**src/rtl/elevator_pkg.sv**
```systemverilog
// rtl/elevator_pkg.sv - shared types and default sizing for the elevator car controller
package elevator_pkg;

    localparam int DEFAULT_NUM_FLOORS   = 4;
    localparam int DEFAULT_TRAVEL_TICKS = 8;
    localparam int DEFAULT_DOOR_TICKS   = 16;

    typedef enum logic [1:0] {
        IDLE      = 2'd0,
        MOVING    = 2'd1,
        DOOR_OPEN = 2'd2
    } state_e;

    typedef enum logic {
        UP   = 1'b0,
        DOWN = 1'b1
    } dir_e;

endpackage

```
**src/rtl/elevator_scheduler_tick_timer.sv**
```systemverilog
// rtl/elevator_scheduler_tick_timer.sv - tick-driven interval timer with one-cycle done strobe
module tick_timer #(
    parameter int W = 4
) (
    input  logic         clk,
    input  logic         reset,
    input  logic         clear,
    input  logic         tick,
    input  logic [W-1:0] limit,
    output logic         done
);

    logic [W-1:0] count_q, count_d;

    // Count self-resets on reaching the limit, so it never exceeds limit-1.
    always_comb begin
        done    = 1'b0;
        count_d = count_q;
        if (clear) begin
            count_d = '0;
        end else if (tick) begin
            if (count_q + 1'b1 == limit) begin
                done    = 1'b1;
                count_d = '0;
            end else begin
                count_d = count_q + 1'b1;
            end
        end
    end

    always_ff @(posedge clk or posedge reset) begin
        if (reset) begin
            count_q <= '0;
        end else begin
            count_q <= count_d;
        end
    end

endmodule

```
**src/rtl/elevator_scheduler.sv**
```systemverilog
// rtl/elevator_scheduler.sv - SCAN-ordered elevator car controller with call latching and timed travel/dwell
module elevator_scheduler
    import elevator_pkg::*;
#(
    parameter int NUM_FLOORS   = DEFAULT_NUM_FLOORS,
    parameter int TRAVEL_TICKS = DEFAULT_TRAVEL_TICKS,
    parameter int DOOR_TICKS   = DEFAULT_DOOR_TICKS
) (
    input  logic                          clk,
    input  logic                          reset,
    input  logic                          tick,
    input  logic [NUM_FLOORS-1:0]         call_req,
    output logic [$clog2(NUM_FLOORS)-1:0] cur_floor,
    output logic                          moving_up,
    output logic                          moving_down,
    output logic                          door_open,
    output logic [NUM_FLOORS-1:0]         pending
);

    localparam int FW   = $clog2(NUM_FLOORS);
    localparam int TMAX = (TRAVEL_TICKS > DOOR_TICKS) ? TRAVEL_TICKS : DOOR_TICKS;
    localparam int TW   = $clog2(TMAX + 1);

    state_e                state_q, state_d;
    dir_e                  dir_q, dir_d;
    logic [FW-1:0]         cur_floor_q, cur_floor_d;
    logic [NUM_FLOORS-1:0] pending_q, pending_d;
    logic [NUM_FLOORS-1:0] clr_mask;
    logic                  travel_clear, door_clear;
    logic                  travel_done, door_done;
    logic                  above, below;

    function automatic logic any_above(input logic [NUM_FLOORS-1:0] p, input logic [FW-1:0] f);
        any_above = 1'b0;
        for (int i = 0; i < NUM_FLOORS; i++) begin
            if (i > int'(f) && p[i]) any_above = 1'b1;
        end
    endfunction

    function automatic logic any_below(input logic [NUM_FLOORS-1:0] p, input logic [FW-1:0] f);
        any_below = 1'b0;
        for (int i = 0; i < NUM_FLOORS; i++) begin
            if (i < int'(f) && p[i]) any_below = 1'b1;
        end
    endfunction

    tick_timer #(.W(TW)) u_travel_timer (
        .clk   (clk),
        .reset (reset),
        .clear (travel_clear),
        .tick  (tick),
        .limit (TW'(TRAVEL_TICKS)),
        .done  (travel_done)
    );

    tick_timer #(.W(TW)) u_door_timer (
        .clk   (clk),
        .reset (reset),
        .clear (door_clear),
        .tick  (tick),
        .limit (TW'(DOOR_TICKS)),
        .done  (door_done)
    );

    assign above = any_above(pending_q, cur_floor_q);
    assign below = any_below(pending_q, cur_floor_q);

    always_comb begin
        state_d      = state_q;
        dir_d        = dir_q;
        cur_floor_d  = cur_floor_q;
        clr_mask     = '0;
        travel_clear = 1'b1;
        door_clear   = 1'b1;

        case (state_q)
            IDLE: begin
                if (pending_q[cur_floor_q]) begin
                    state_d               = DOOR_OPEN;
                    clr_mask[cur_floor_q] = 1'b1;
                end else if (above || below) begin
                    state_d = MOVING;
                    if (dir_q == UP) dir_d = above ? UP : DOWN;
                    else             dir_d = below ? DOWN : UP;
                end
            end
            MOVING: begin
                travel_clear = 1'b0;
                if (travel_done) begin
                    cur_floor_d = (dir_q == UP) ? cur_floor_q + 1'b1 : cur_floor_q - 1'b1;
                    // Stop decision uses the registered calls, so a call landing now waits.
                    if (pending_q[cur_floor_d]) begin
                        state_d               = DOOR_OPEN;
                        clr_mask[cur_floor_d] = 1'b1;
                    end else if ((dir_q == UP)   && !any_above(pending_q, cur_floor_d)) begin
                        state_d = IDLE;
                    end else if ((dir_q == DOWN) && !any_below(pending_q, cur_floor_d)) begin
                        state_d = IDLE;
                    end
                end
            end
            DOOR_OPEN: begin
                door_clear = 1'b0;
                if (call_req[cur_floor_q]) begin
                    clr_mask[cur_floor_q] = 1'b1;
                    door_clear            = 1'b1;
                end else if (door_done) begin
                    state_d = IDLE;
                end
            end
            default: state_d = IDLE;
        endcase

        pending_d = (pending_q | call_req) & ~clr_mask;
    end

    always_ff @(posedge clk or posedge reset) begin
        if (reset) begin
            state_q     <= IDLE;
            dir_q       <= UP;
            cur_floor_q <= '0;
            pending_q   <= '0;
        end else begin
            state_q     <= state_d;
            dir_q       <= dir_d;
            cur_floor_q <= cur_floor_d;
            pending_q   <= pending_d;
        end
    end

    assign cur_floor   = cur_floor_q;
    assign pending     = pending_q;
    assign moving_up   = (state_q == MOVING) && (dir_q == UP);
    assign moving_down = (state_q == MOVING) && (dir_q == DOWN);
    assign door_open   = (state_q == DOOR_OPEN);

endmodule

```
**config.mk**
```make
export PLATFORM = ihp-sg13g2
export DESIGN_NAME = elevator_scheduler
export DESIGN_NICKNAME = d
export VERILOG_FILES = /design/src/rtl/elevator_pkg.sv /design/src/rtl/elevator_scheduler_tick_timer.sv /design/src/rtl/elevator_scheduler.sv
export SDC_FILE = /design/constraint.sdc
export NUM_CORES = 1
export LEC_CHECK = 0
export BUFFER_PORTS_ARGS = -buffer_cell sg13g2_buf_2
export CAP_MARGIN = 20
export CORE_AREA = 20 20 83 86
export DETAILED_ROUTE_END_ITERATION = 6
export DIE_AREA = 0 0 103 106
export PLACE_DENSITY = 0.77
export SYNTH_ARGS = -nofsm -noshare
export SYNTH_HDL_FRONTEND = slang
export SYNTH_SLANG_ARGS = --single-unit
```
**constraint.sdc**
```tcl
create_clock -name clk -period 1.7 [get_ports clk]
set_input_delay 0.255 -clock clk [delete_from_list [all_inputs] [get_ports clk]]
set_output_delay 0.255 -clock clk [all_outputs]
set_load 0.01 [all_outputs]
```
Word-level counts from Yosys, hierarchy flattened:

Index checks and enable logic that the tools add are counted.

* add/subtract/negate cells: 4
* $lt $le $gt $ge: 16
* equal/unequal tests: 10
* mux-type cells: 61
* bitwise logic cells: 5
* reduce and logical (&&, ||, !) cells: 26

Operator list (count)
* 1-bit 2-to-1 mux: 35
* 5-bit 2-to-1 mux: 6
* 1-bit logical AND: 18
* 2-bit 2-to-1 mux: 9
* 4-bit 2-to-1 mux: 4
* 4-bit case mux with 3 select lines: 1
* 5-bit by 1-bit adder with 5-bit output (second input constant): 2
* 2-bit greater-than comparator (first input constant): 4
* 1-bit by 2-bit less-than comparator with 1-bit output (first input constant): 4
* 1-bit binary-select mux with 2-bit select: 3
* 2-bit by 3-bit less-than comparator with 1-bit output (second input constant): 2
* 2-bit inequality test (second input constant): 3
* 2-bit case mux with 3 select lines: 1
* 5-bit by 4-bit == test with 1-bit output (second input constant): 1
* 5-bit == test (second input constant): 1
* 5-bit AND reduction: 1
* 4-bit bitwise AND: 1
* 1-bit demux with 2-bit select: 2
* 2-bit by 1-bit >= comparator with 1-bit output (second input constant): 2
* 1-bit by 2-bit greater-than comparator with 1-bit output (first input constant): 2
* 2-bit less-than comparator (first input constant): 2
* 4-bit inequality test (second input constant): 1
* 4-bit NOT: 1
* 4-bit bitwise OR: 1
* other kinds (13): 15

* bits in registers: 19
* input bits: 7
* output and inout bits: 9

Longest topological paths before layout:

Gate-level depths: netlist (run 1).

* depth after elaboration: 23
* gate-level depth with buffers: 7

By module:

A second synthesis (run 1) with hierarchy kept.

* cell total of the unflattened synthesis: 191
* area, all modules: 2755.8 µm²

By module, submodules not included
* tick_timer: times used 2, cells an instance 53, area an instance 740.3 µm², sequential area each 244.9 µm²
* elevator_scheduler: times used 1, cells an instance 85, area an instance 1275.3 µm², sequential area each 440.9 µm²

Worst setup path before layout (run 1):

No wires, ideal clock.

* path kind: in2reg
* start point: input port tick
* end point: register pending_q[0] (netlist: pending[0])
* setup time: 0.132 ns
* data arrival time: 0.851 ns
* data required time: 1.568 ns
* setup slack: 0.717 ns
* stages on the path: 5
* buffers on the path: 0
* path through: nand4_1 nor3_2 nand2_2 nor2_2 a221oi_1

* word-level cells in the longest chain between the ends: 6

Ends and longest elaborated chain
* from (decl): RTL line elevator_scheduler.sv:11 `input logic tick,`
* 1-bit 2-to-1 mux: RTL line elevator_scheduler_tick_timer.sv:21 `end else if (tick) begin`
* 1-bit 2-to-1 mux: RTL line elevator_scheduler_tick_timer.sv:19 `if (clear) begin`
* 4-bit 2-to-1 mux: RTL line elevator_scheduler.sv:89 `if (travel_done) begin`
* 4-bit case mux with 3 select lines: RTL line elevator_scheduler.sv:76 `case (state_q)`
* 4-bit NOT: RTL line elevator_scheduler.sv:114 `pending_d = (pending_q | call_req) & ~clr_mask;`
* 4-bit bitwise AND: RTL line elevator_scheduler.sv:114
* via pending_d[0]: RTL line elevator_scheduler.sv:27 `logic [NUM_FLOORS-1:0] pending_q, pending_d;`
* to (signal assigned): RTL line elevator_scheduler.sv:127 `pending_q <= pending_d;`
* to (decl): RTL line elevator_scheduler.sv:27

The timed path passes the listed nets, and every way through them passes these cells.
A chain may end at the register's enable or synchronous reset.

Final worst setup path (run 1):

* start point: register state_q[1]
* end point: output port moving_up

* word-level cells in the longest chain between the ends: 2

Ends and longest elaborated chain
* from (decl): RTL line elevator_scheduler.sv:24 `state_e state_q, state_d;`
* from (signal assigned): RTL line elevator_scheduler.sv:124 `state_q <= state_d;`
* 2-bit by 1-bit == test with 1-bit output: RTL line elevator_scheduler.sv:133 `assign moving_up = (state_q == MOVING) && (dir_q == UP);`
* 1-bit logical AND: RTL line elevator_scheduler.sv:133
* to (decl): RTL line elevator_scheduler.sv:14 `output logic moving_up,`

Every way passes these cells.

==> results.py, run 1 <==
metrics = {
    "cts": {
        "clk_pin_slew_ns": 0.07,
        "cts_setup_buffers": 0,
        "cts_resized": 0,
        "numClockSinks": 19,
        "cts_tree": "done",
        "cts_buffers": 5,
        "ctsHoldBuffers": 0,
        "cts_max_level": 2,
        "clk_latency_ns": 0.20,
        "cts_buffer_depth": 2,
        "root_buffer": "buf_2",
    },
    "critical_path": {
        "critPathMaxFanout": 7,
        "setup.worst_path.start": "state_q[1]",
        "worstSetupPathType": "reg -> out",
        "cp-start-kind": "flop",
        "cpPeakStageDelay_ns": 0.25,
        "slowest_stage": "dfrbpq_1",
        "worstPathArrival_ns": 1.00,
        "endpoint_kind": "output port",
        "crit_chain": "inv_1, nand2_1, nor2_1, buf_2",
        "worstPathRequired_ns": 1.44,
        "rr_worst_depth": 6,
        "reg2reg_from": "cur_floor[1]",
    },
    "outcome": {
        "status": "finished, final reports clean",
    },
    "floorplan": {
        "io_pins": 16,
        "dieArea_sq_um": 10900,
        "die_w_um": 103,
        "taps": 0,
        "fp.dieH_um": 106,
        "start_util_pct": 56.9,
        "core_area_sq_um": 3770,
        "row_count": 16,
    },
    "detailed_routing": {
        "drt_iter0_drc": 117,
        "drc": 0,
        "wl_metal3_um": 1620,
        "wl_metal4_um": 117,
        "drt-metal2-wl_um": 2160,
        "postRouteAntennaNets": 0,
        "vias_per_cell": 6.35,
        "wl_per_cell_um": 23.8,
        "wirelength_um": 3910,
        "route.vias.total": 1041,
        "first_pass_iters": 4,
    },
    "timing": {
        "min_period_ns": 1.25,
        "fmax_mhz": 798,
        "tightestPinTransition_ns": 0.228,
        "finalSetupTns_ns": 0,
        "final-hold-violation-count": 0,
        "setup_viol": 0,
        "fin_ws_ns": 0.448,
        "slew_violations": 0,
        "drv_fanout": 0,
        "whs_ns": 0.267,
        "maxSlewHeadroom_pct": 90.9,
        "finClkSkew_ns": 0.00971,
        "fin_crit_sh_pct": 73.7,
        "rsz0062_at_grt": "false",
    },
    "cells_and_area": {
        "drive_gt1_share_pct": 15.2,
        "final_util_pct": 61.6,
        "final_cells": 164,
        "area_growth_pct": 8.37,
        "antennaDiodeCount": 0,
        "layout.nets": 172,
    },
    "worst_hold_path": {
        "hp-class": "in -> reg",
        "hp-start": "call_req[0]",
        "whs_path_depth": 3,
    },
    "flow_run": {
        "maxCapViolations": 0,
    },
    "global_routing": {
        "grt_use_total_pct": 5.42,
        "grt_max_degree": 9,
        "grt_pass1_wl_um": 6520,
        "antenna_found_initial": 0,
        "grt_pass1_vias": 1063,
        "overflow": 0,
    },
    "placement": {
        "dp_slack_ns": 0.514,
        "dp_hpwl_um": 3050,
        "port-buffer-count": 15,
        "placedCellCount": 158,
        "gp_congestion": 0.485,
    },
    "logic_synthesis": {
        "synth.distinct_cells": 27,
        "synthFlopType": "dfrbpq_1",
        "syn-num-nets": 146,
        "synth-seq-area-share_pct": 43.4,
        "ys_ff_latch": 19,
        "syn_area_per_cell_sq_um": 15.4,
        "synthCells": 139,
        "ys_warn_count": 1,
        "netlist_area_sq_um": 2150,
    },
    "power": {
        "irDropWorstVdd_uv": 1480,
        "p_per_area_nw_per_um2": 339,
        "p_leak_nw": 100,
    },
}
==> cell usage after synthesis (3+ instances only) <==
cell / count / area [sq um]
a22oi_1: 3 / 32.5
buf_2: 3 / 27.2
nor2_2: 3 / 32.7
a21oi_1: 11 / 99.8
a221oi_1: 3 / 43.5
nor3_1: 6 / 54.4
nand4_1: 3 / 32.7
inv_1: 9 / 49.0
nand3_1: 5 / 45.4
xor2_1: 5 / 72.6
nand2_1: 8 / 58.1
and2_1: 6 / 54.4
nor2_1: 19 / 138
xnor2_1: 8 / 116
nand2b_1: 3 / 27.2
dfrbpq_1: 19 / 931
o21ai_1: 10 / 90.7
==> cell families after synthesis <==
group / count (synthesis) / share of synthesized area [%]
flip-flops: 19 / 43.4
XOR/XNOR: 13 / 8.79
AO/OA/AOI/OAI: 29 / 13.6
buffers and inverters: 15 / 6.00
AND/OR/NAND/NOR: 61 / 24.7
multiplexers: 2 / 3.55
==> report_power, final <==
group / switching, mW / total [mW] / internal, mW
logic: 0.0202 / 0.0360 / 0.0158
clock network: 0.0981 / 0.159 / 0.0603
registers: 0.00374 / 0.594 / 0.591
total: 0.122 / 0.789 / 0.667
==> area by class of cell <==
type / instances / area (sq um)
clock inverters: 1 / 5.44
multi-input cells: 105 / 1090
fillers: 199 / 1450
flip-flops and latches: 19 / 931
inverters: 9 / 49.0
clock buffers: 5 / 45.4
repair buffers: 25 / 209
==> routing by layer <==
metal	part of all wire [%]	vias up	GRT usage, %
Metal5	0.20	-	0
Metal4	3.0	2	0
Metal3	42	22	7.83
Metal1	-	540	-
Metal2	55	477	14.9
==> registers in the layout, summed over array words and instances (netlist names) <==
signal and cells:
u_travel_timer.count_q 5, u_door_timer.count_q 5, pending 4, cur_floor 2, state_q 2, dir_q 1
==> placed cells by master (no fill, tap or decap) <==
cell type / synthesis / routed
a21o_1: 2 / 2
nor2b_1: 2 / 2
inv_1: 9 / 10
nand2b_1: 3 / 3
nor3_2: 1 / 1
or2_1: 2 / 2
nor4_1: 1 / 1
o21ai_1: 10 / 10
dfrbpq_1: 19 / 19
xnor2_1: 8 / 8
a21oi_1: 11 / 11
nor2_2: 3 / 3
xor2_1: 5 / 5
a22oi_1: 3 / 3
buf_2: 3 / 20
buf_1: 0 / 10
nand3b_1: 1 / 1
nand2_1: 8 / 8
and2_1: 6 / 6
nand4_1: 3 / 3
nor3_1: 6 / 6
a221oi_1: 3 / 3
mux4_1: 2 / 2
nor2_1: 19 / 19
nand2_2: 1 / 1
nand3_1: 5 / 5
==> worst max-delay path, delay by kind of cell (launching register included) <==
family | cells | cell delay, ns
buffers and inverters | 2 | 0.26
flip-flops | 1 | 0.25
AND/OR/NAND/NOR | 2 | 0.29
==> metrics by stage <==
step                power (mW)  area (sq um)
floorplan                0.625          2150
global placement         0.638          2280
detailed placement       0.640          2280
CTS                      0.792          2330
global route             0.812          2330
finish                   0.789          2330
==> final timing paths <==
check / end / slack (ns)
min in group asynchronous: pending[0] / 0.39
hold reg to reg: u_door_timer.count_q[4] / 0.28
max in group asynchronous: u_travel_timer.count_q[3] / 1.00
setup reg to reg: state_q[0] / 0.51
hold / removal: pending[0] / 0.27
setup / recovery: moving_up / 0.45
No activity file was read; power rests on OpenSTA's default activity.
==> run 2: changes to the inputs <==
--- a/config.mk
+++ b/config.mk
@@ -5,11 +5,12 @@
 export SDC_FILE = /design/constraint.sdc
 export NUM_CORES = 1
 export LEC_CHECK = 0
+export ABC_AREA = 1
 export BUFFER_PORTS_ARGS = -buffer_cell sg13g2_buf_2
 export CAP_MARGIN = 20
-export CORE_AREA = 20 20 83 86
+export CORE_MARGIN = 20
+export CORE_UTILIZATION = 52
 export DETAILED_ROUTE_END_ITERATION = 6
-export DIE_AREA = 0 0 103 106
 export PLACE_DENSITY = 0.77
 export SYNTH_ARGS = -nofsm -noshare
 export SYNTH_HDL_FRONTEND = slang
==> constraint.sdc (replaced) <==
create_clock -name clk -period 1.1 [get_ports clk]
set_input_delay 0.165 -clock clk [delete_from_list [all_inputs] [get_ports clk]]
set_output_delay 0.165 -clock clk [all_outputs]
set_load 0.01 [all_outputs]
==> results.py, run 2 <==
metrics = {
    "outcome": {
        "status": "complete, but fails checks",
        "violations": "negative setup slack",
    },
    "logic_synthesis": {
        "synth_top_cell_area_share_pct": 43.2,
        "netlist_area_sq_um": 2160,
        "ys_top_cells_by_count": "nor2_1 (32), nand2_1 (27), dfrbpq_1 (19), inv_1 (19), nor3_1 (13)",
        "yosysTopAreaCell": "dfrbpq_1",
        "syn_area_per_cell_sq_um": 13.1,
        "synth.distinct_cells": 21,
        "synthFlopType": "dfrbpq_1",
        "ys_warn_count": 1,
        "syn-num-nets": 171,
        "synth-seq-area-share_pct": 43.2,
        "synthCells": 164,
        "synthTopCellsByArea": "dfrbpq_1 (43%), nor2_1 (11%), nand2_1 (9.1%)",
        "ys_ff_latch": 19,
        "synth.most_common_cell": "nor2_1",
    },
    "power": {
        "p_leak_nw": 90.5,
        "p_per_area_nw_per_um2": 1020,
        "irDropWorstVdd_uv": 9490,
    },
    "global_routing": {
        "grt_use_total_pct": 5.47,
        "grt_max_degree": 9,
        "antenna_found_initial": 0,
        "grt_pass1_vias": 1107,
        "overflow": 0,
        "grt_pass1_wl_um": 6470,
    },
    "detailed_routing": {
        "postRouteAntennaNets": 0,
        "drt_iter0_drc": 105,
        "first_pass_iters": 4,
        "wirelength_um": 4420,
        "wl_per_cell_um": 20.8,
        "drc": 0,
        "route.vias.total": 1215,
        "vias_per_cell": 5.73,
    },
    "timing": {
        "finClkSkew_ns": 0.00767,
        "fin_crit_sh_pct": 101,
        "maxSlewHeadroom_pct": 94.1,
        "tightestPinTransition_ns": 0.147,
        "min_period_ns": 1.11,
        "setup_viol": 2,
        "slew_violations": 0,
        "drv_fanout": 0,
        "rsz0062_at_grt": "true",
        "whs_ns": 0.169,
        "fmax_mhz": 897,
        "fin_ws_ns": -0.0149,
        "final-hold-violation-count": 0,
    },
    "worst_hold_path": {
        "hp-class": "in -> reg",
    },
    "floorplan": {
        "core_area_sq_um": 3860,
        "die_w_um": 104,
        "fp.dieH_um": 104,
        "io_pins": 16,
        "row_count": 16,
        "dieArea_sq_um": 10900,
        "taps": 0,
        "start_util_pct": 55.8,
    },
    "cts": {
        "root_buffer": "buf_2",
        "cts_buffer_depth": 2,
        "numClockSinks": 19,
        "cts_buffers": 5,
        "cts_tree": "done",
        "clk_latency_ns": 0.19,
        "clk_pin_slew_ns": 0.06,
        "ctsHoldBuffers": 0,
        "cts_max_level": 2,
    },
    "placement": {
        "dp_hpwl_um": 3180,
        "dp_slack_ns": -0.0129,
        "port-buffer-count": 15,
        "gp_congestion": 0.488,
    },
    "critical_path": {
        "cp-start-kind": "flop",
        "critPathMaxFanout": 5,
        "worstPathRequired_ns": 1.18,
        "endpoint_kind": "flop",
        "worstPathArrival_ns": 1.19,
        "worstSetupPathType": "reg -> reg",
    },
    "cells_and_area": {
        "drive_gt1_share_pct": 32.1,
        "final_cell_mix": "nor2_1 (27), buf_2 (27), nand2_1 (21)",
        "antennaDiodeCount": 0,
        "final_util_pct": 68.4,
        "area_growth_pct": 22.5,
        "layout.nets": 220,
    },
    "flow_run": {
        "maxCapViolations": 0,
    },
}
[run 2: power breakdown]
| part | switching, mW | internal, mW |
|---|---|---|
| sequential | 0.106 | 1.13 |
| combinational | 0.675 | 0.538 |
| clock | 0.151 | 0.0933 |
| total | 0.932 | 1.76 |
[run 2: cells by family (layout without fill, tap and decap cells)]
| kind of cell | after synthesis | count (layout) | synth area share [%] |
|---|---|---|---|
| XOR/XNOR | 2 | 2 | 1.35 |
| flip-flops | 19 | 19 | 43.2 |
| AO/OA/AOI/OAI | 15 | 15 | 6.65 |
| AND/OR/NAND/NOR | 104 | 104 | 40.7 |
| buffers and inverters | 24 | 72 | 8.17 |
[run 2: area by class of cell]
cell class | instances | area (sq um)
clock inverters | 1 | 5.44
clock buffers | 5 | 45.4
fillers | 198 | 1220
flip-flops and latches | 19 | 936
repair buffers | 44 | 399
inverters | 22 | 132
multi-input cells | 121 | 1120
[run 2: layer usage]
| layer | up-vias | wire [um] | global-route usage [%] |
|---|---|---|---|
| Metal5 | - | 0 | 0 |
| Metal4 | 0 | 235 | 0 |
| Metal3 | 53 | 1860 | 8.37 |
| Metal2 | 536 | 2320 | 14.3 |
| Metal1 | 626 | - | - |
[run 2: final timing paths]
check                                        startpoint                   endpoint  slack (ns)  cells after the start
worst min register to register  u_door_timer.count_q[4]    u_door_timer.count_q[4]        0.28                      1
worst max register to register             cur_floor[0]                 state_q[1]       -0.01                     11
min in group asynchronous                         reset    u_door_timer.count_q[2]        0.28                      2
max in group asynchronous                         reset  u_travel_timer.count_q[3]        0.62                      3
worst min-delay path                        call_req[0]                 pending[0]        0.17                      3
worst max-delay path                       cur_floor[0]                 state_q[1]       -0.01                     11
[run 2: stage by stage]
| stage | TNS (ns) | std cells | cell area [sq um] | total power [mW] |
|---|---|---|---|---|
| 2_1_floorplan | 0 | 164 | 2160 | 1.90 |
| 3_3_place_gp | 0 | 192 | 2360 | 2.15 |
| 3_5_place_dp | -0.0129 | 192 | 2360 | 2.18 |
| 4_1_cts | 0 | 198 | 2420 | 2.44 |
| 5_1_grt | -0.486 | 212 | 2640 | 2.86 |
| 6_report | -0.0261 | 212 | 2640 | 2.69 |
[run 2: critical path: stages, from the launching register on]
cell	delay [ns]
dfrbpq_2	0.23
inv_2	0.07
nand2_2	0.05
nand3_1	0.14
buf_1	0.11
nand3_1	0.05
nand2_2	0.07
nand3_1	0.06
nand2_1	0.06
nand2_2	0.04
nand3_1	0.07
nand2_1	0.05
[run 2: timing repair]
item / in CTS / in global routing
setup buffers: 0 / 14
pin swaps: 0 / 9
resized for setup: 4 / 27
setup endpoints to repair: 2 / 12
==> run 3: changes to the inputs <==
--- a/config.mk
+++ b/config.mk
@@ -8,10 +8,10 @@
 export ABC_AREA = 1
 export BUFFER_PORTS_ARGS = -buffer_cell sg13g2_buf_2
 export CAP_MARGIN = 20
-export CORE_MARGIN = 20
-export CORE_UTILIZATION = 52
+export CORE_AREA = 20 20 83 86
 export DETAILED_ROUTE_END_ITERATION = 6
-export PLACE_DENSITY = 0.77
+export DIE_AREA = 0 0 103 106
+export PLACE_DENSITY = 0.78
 export SYNTH_ARGS = -nofsm -noshare
 export SYNTH_HDL_FRONTEND = slang
 export SYNTH_SLANG_ARGS = --single-unit
==> constraint.sdc (replaced) <==
create_clock -name clk -period 1.4 [get_ports clk]
set_input_delay 0.21 -clock clk [delete_from_list [all_inputs] [get_ports clk]]
set_output_delay 0.21 -clock clk [all_outputs]
set_load 0.01 [all_outputs]
==> results.py, run 3 (synthesis results as in run 2) <==
metrics = {
    "global_routing": {
        "grt_max_degree": 9,
        "overflow": 0,
        "grt_pass1_wl_um": 6380,
        "grt_pass1_vias": 1101,
        "antenna_found_initial": 0,
        "grt_use_total_pct": 5.40,
    },
    "cells_and_area": {
        "final_cell_mix": "nor2_1 (32), nand2_1 (27), inv_1 (20), buf_2 (20), dfrbpq_1 (19)",
        "drive_gt1_share_pct": 19.3,
        "area_growth_pct": 7.83,
        "antennaDiodeCount": 0,
        "layout.nets": 195,
        "final_common_cell": "nor2_1",
        "fillers": 213,
    },
    "outcome": {
        "status": "finished, final reports clean",
    },
    "critical_path": {
        "reg2reg_from": "cur_floor[0]",
        "cp-start-kind": "flop",
        "endpoint_kind": "flop",
        "critPathMaxFanout": 8,
        "worstPathArrival_ns": 1.27,
        "worstSetupPathType": "reg -> reg",
        "worstPathRequired_ns": 1.49,
        "setup.worst_path.start": "cur_floor[0]",
    },
    "timing": {
        "tightestPinTransition_ns": 0.234,
        "drv_fanout": 0,
        "finClkSkew_ns": 0.00815,
        "setup_viol": 0,
        "min_period_ns": 1.19,
        "rsz0062_at_grt": "false",
        "fin_crit_sh_pct": 84.7,
        "finalSetupTns_ns": 0,
        "slew_violations": 0,
        "final-hold-violation-count": 0,
        "fmax_mhz": 843,
        "maxSlewHeadroom_pct": 90.7,
    },
    "floorplan": {
        "start_util_pct": 57.1,
        "taps": 0,
        "die_w_um": 103,
        "core_area_sq_um": 3770,
        "row_count": 16,
        "fp.dieH_um": 106,
        "dieArea_sq_um": 10900,
        "io_pins": 16,
    },
    "worst_hold_path": {
        "hp-class": "in -> reg",
        "hp-start": "call_req[1]",
    },
    "flow_run": {
        "maxCapViolations": 0,
    },
    "cts": {
        "cts_resized": 0,
        "ctsHoldBuffers": 0,
        "root_buffer": "buf_2",
        "clk_pin_slew_ns": 0.07,
        "cts_buffer_depth": 2,
        "cts_max_level": 2,
        "cts_tree": "done",
        "clk_latency_ns": 0.20,
        "numClockSinks": 19,
        "cts_setup_buffers": 0,
        "cts_buffers": 5,
    },
    "detailed_routing": {
        "drt_iter0_drc": 51,
        "wl_per_cell_um": 20.1,
        "first_pass_iters": 4,
        "wirelength_um": 3760,
        "vias_per_cell": 5.74,
        "route.vias.total": 1074,
        "drc": 0,
        "postRouteAntennaNets": 0,
    },
    "power": {
        "intPower_mw": 1.22,
        "clkPwrFrac_pct": 10.7,
        "share_seq_of_total_power_pct": 52.5,
        "p_comb_share_pct": 36.8,
        "power_mw": 1.85,
        "p_leak_nw": 99.2,
        "p_per_area_nw_per_um2": 794,
        "netSwitchingFraction_pct": 33.7,
        "p_switching_mw": 0.622,
        "irDropWorstVdd_uv": 19200,
    },
    "placement": {
        "gp_congestion": 0.492,
        "dp_hpwl_um": 2980,
        "port-buffer-count": 15,
    },
}
[run 3: metrics by stage]
step                      std cells  instance area, sq um  util [%]  setup slack (ns)  hold slack, ns
after global placement          181                  2270      60.2             0.262           0.271
after CTS                       187                  2320      61.6             0.210           0.199
final                           187                  2320      61.6             0.214           0.208
after floorplan                 164                  2160         -             0.406           0.258
after global routing            187                  2320      61.6            0.0338           0.195
after detailed placement        181                  2270      60.2             0.237           0.271
[run 3: power by group through the flow]
stage,Combinational [mW],Clock [mW],Sequential (mW)
final,0.679,0.198,0.970
after detailed placement,0.674,0,0.985
after CTS,0.679,0.203,0.971
after floorplan,0.527,0,0.967
after global routing,0.761,0.224,0.986
after global placement,0.657,0,0.979
[run 3: layer usage]
layer | wire length [um] | global-route usage (%) | vias up
Metal1 | - | - | 579
Metal4 | 108 | 0.0460 | 0
Metal3 | 1680 | 8.03 | 18
Metal2 | 1980 | 14.5 | 477
Metal5 | 0 | 0 | -
[run 3: area by class of cell]
cell class | instances | area [sq um] | area share, %
clock buffers | 5 | 45.4 | 1.95
clock inverters | 1 | 5.44 | 0.234
inverters | 22 | 129 | 5.54
multi-input cells | 121 | 1050 | 45.1
flip-flops and latches | 19 | 931 | 40.0
repair buffers | 19 | 165 | 7.10
[run 3: worst max-delay path, stage by stage (launching register included)]
cell and delay [ns]:
dfrbpq_1 0.25, buf_1 0.18, nand2_2 0.13, o21ai_1 0.12, nor2_1 0.06, nor2b_1 0.10, inv_1 0.05, o21ai_1 0.05
nand3_1 0.10, nand2_1 0.04
[run 3: path summary, 6_finish.rpt]
| kind | endpoint | slack (ns) | depth (start not counted) |
|---|---|---|---|
| hold reg to reg | u_door_timer.count_q[4] | 0.28 | 1 |
| max in group asynchronous | pending[3] | 0.75 | 3 |
| setup reg to reg | state_q[1] | 0.21 | 9 |
| setup / recovery | state_q[1] | 0.21 | 9 |
| hold / removal | pending[1] | 0.21 | 3 |
| min in group asynchronous | state_q[1] | 0.34 | 2 |
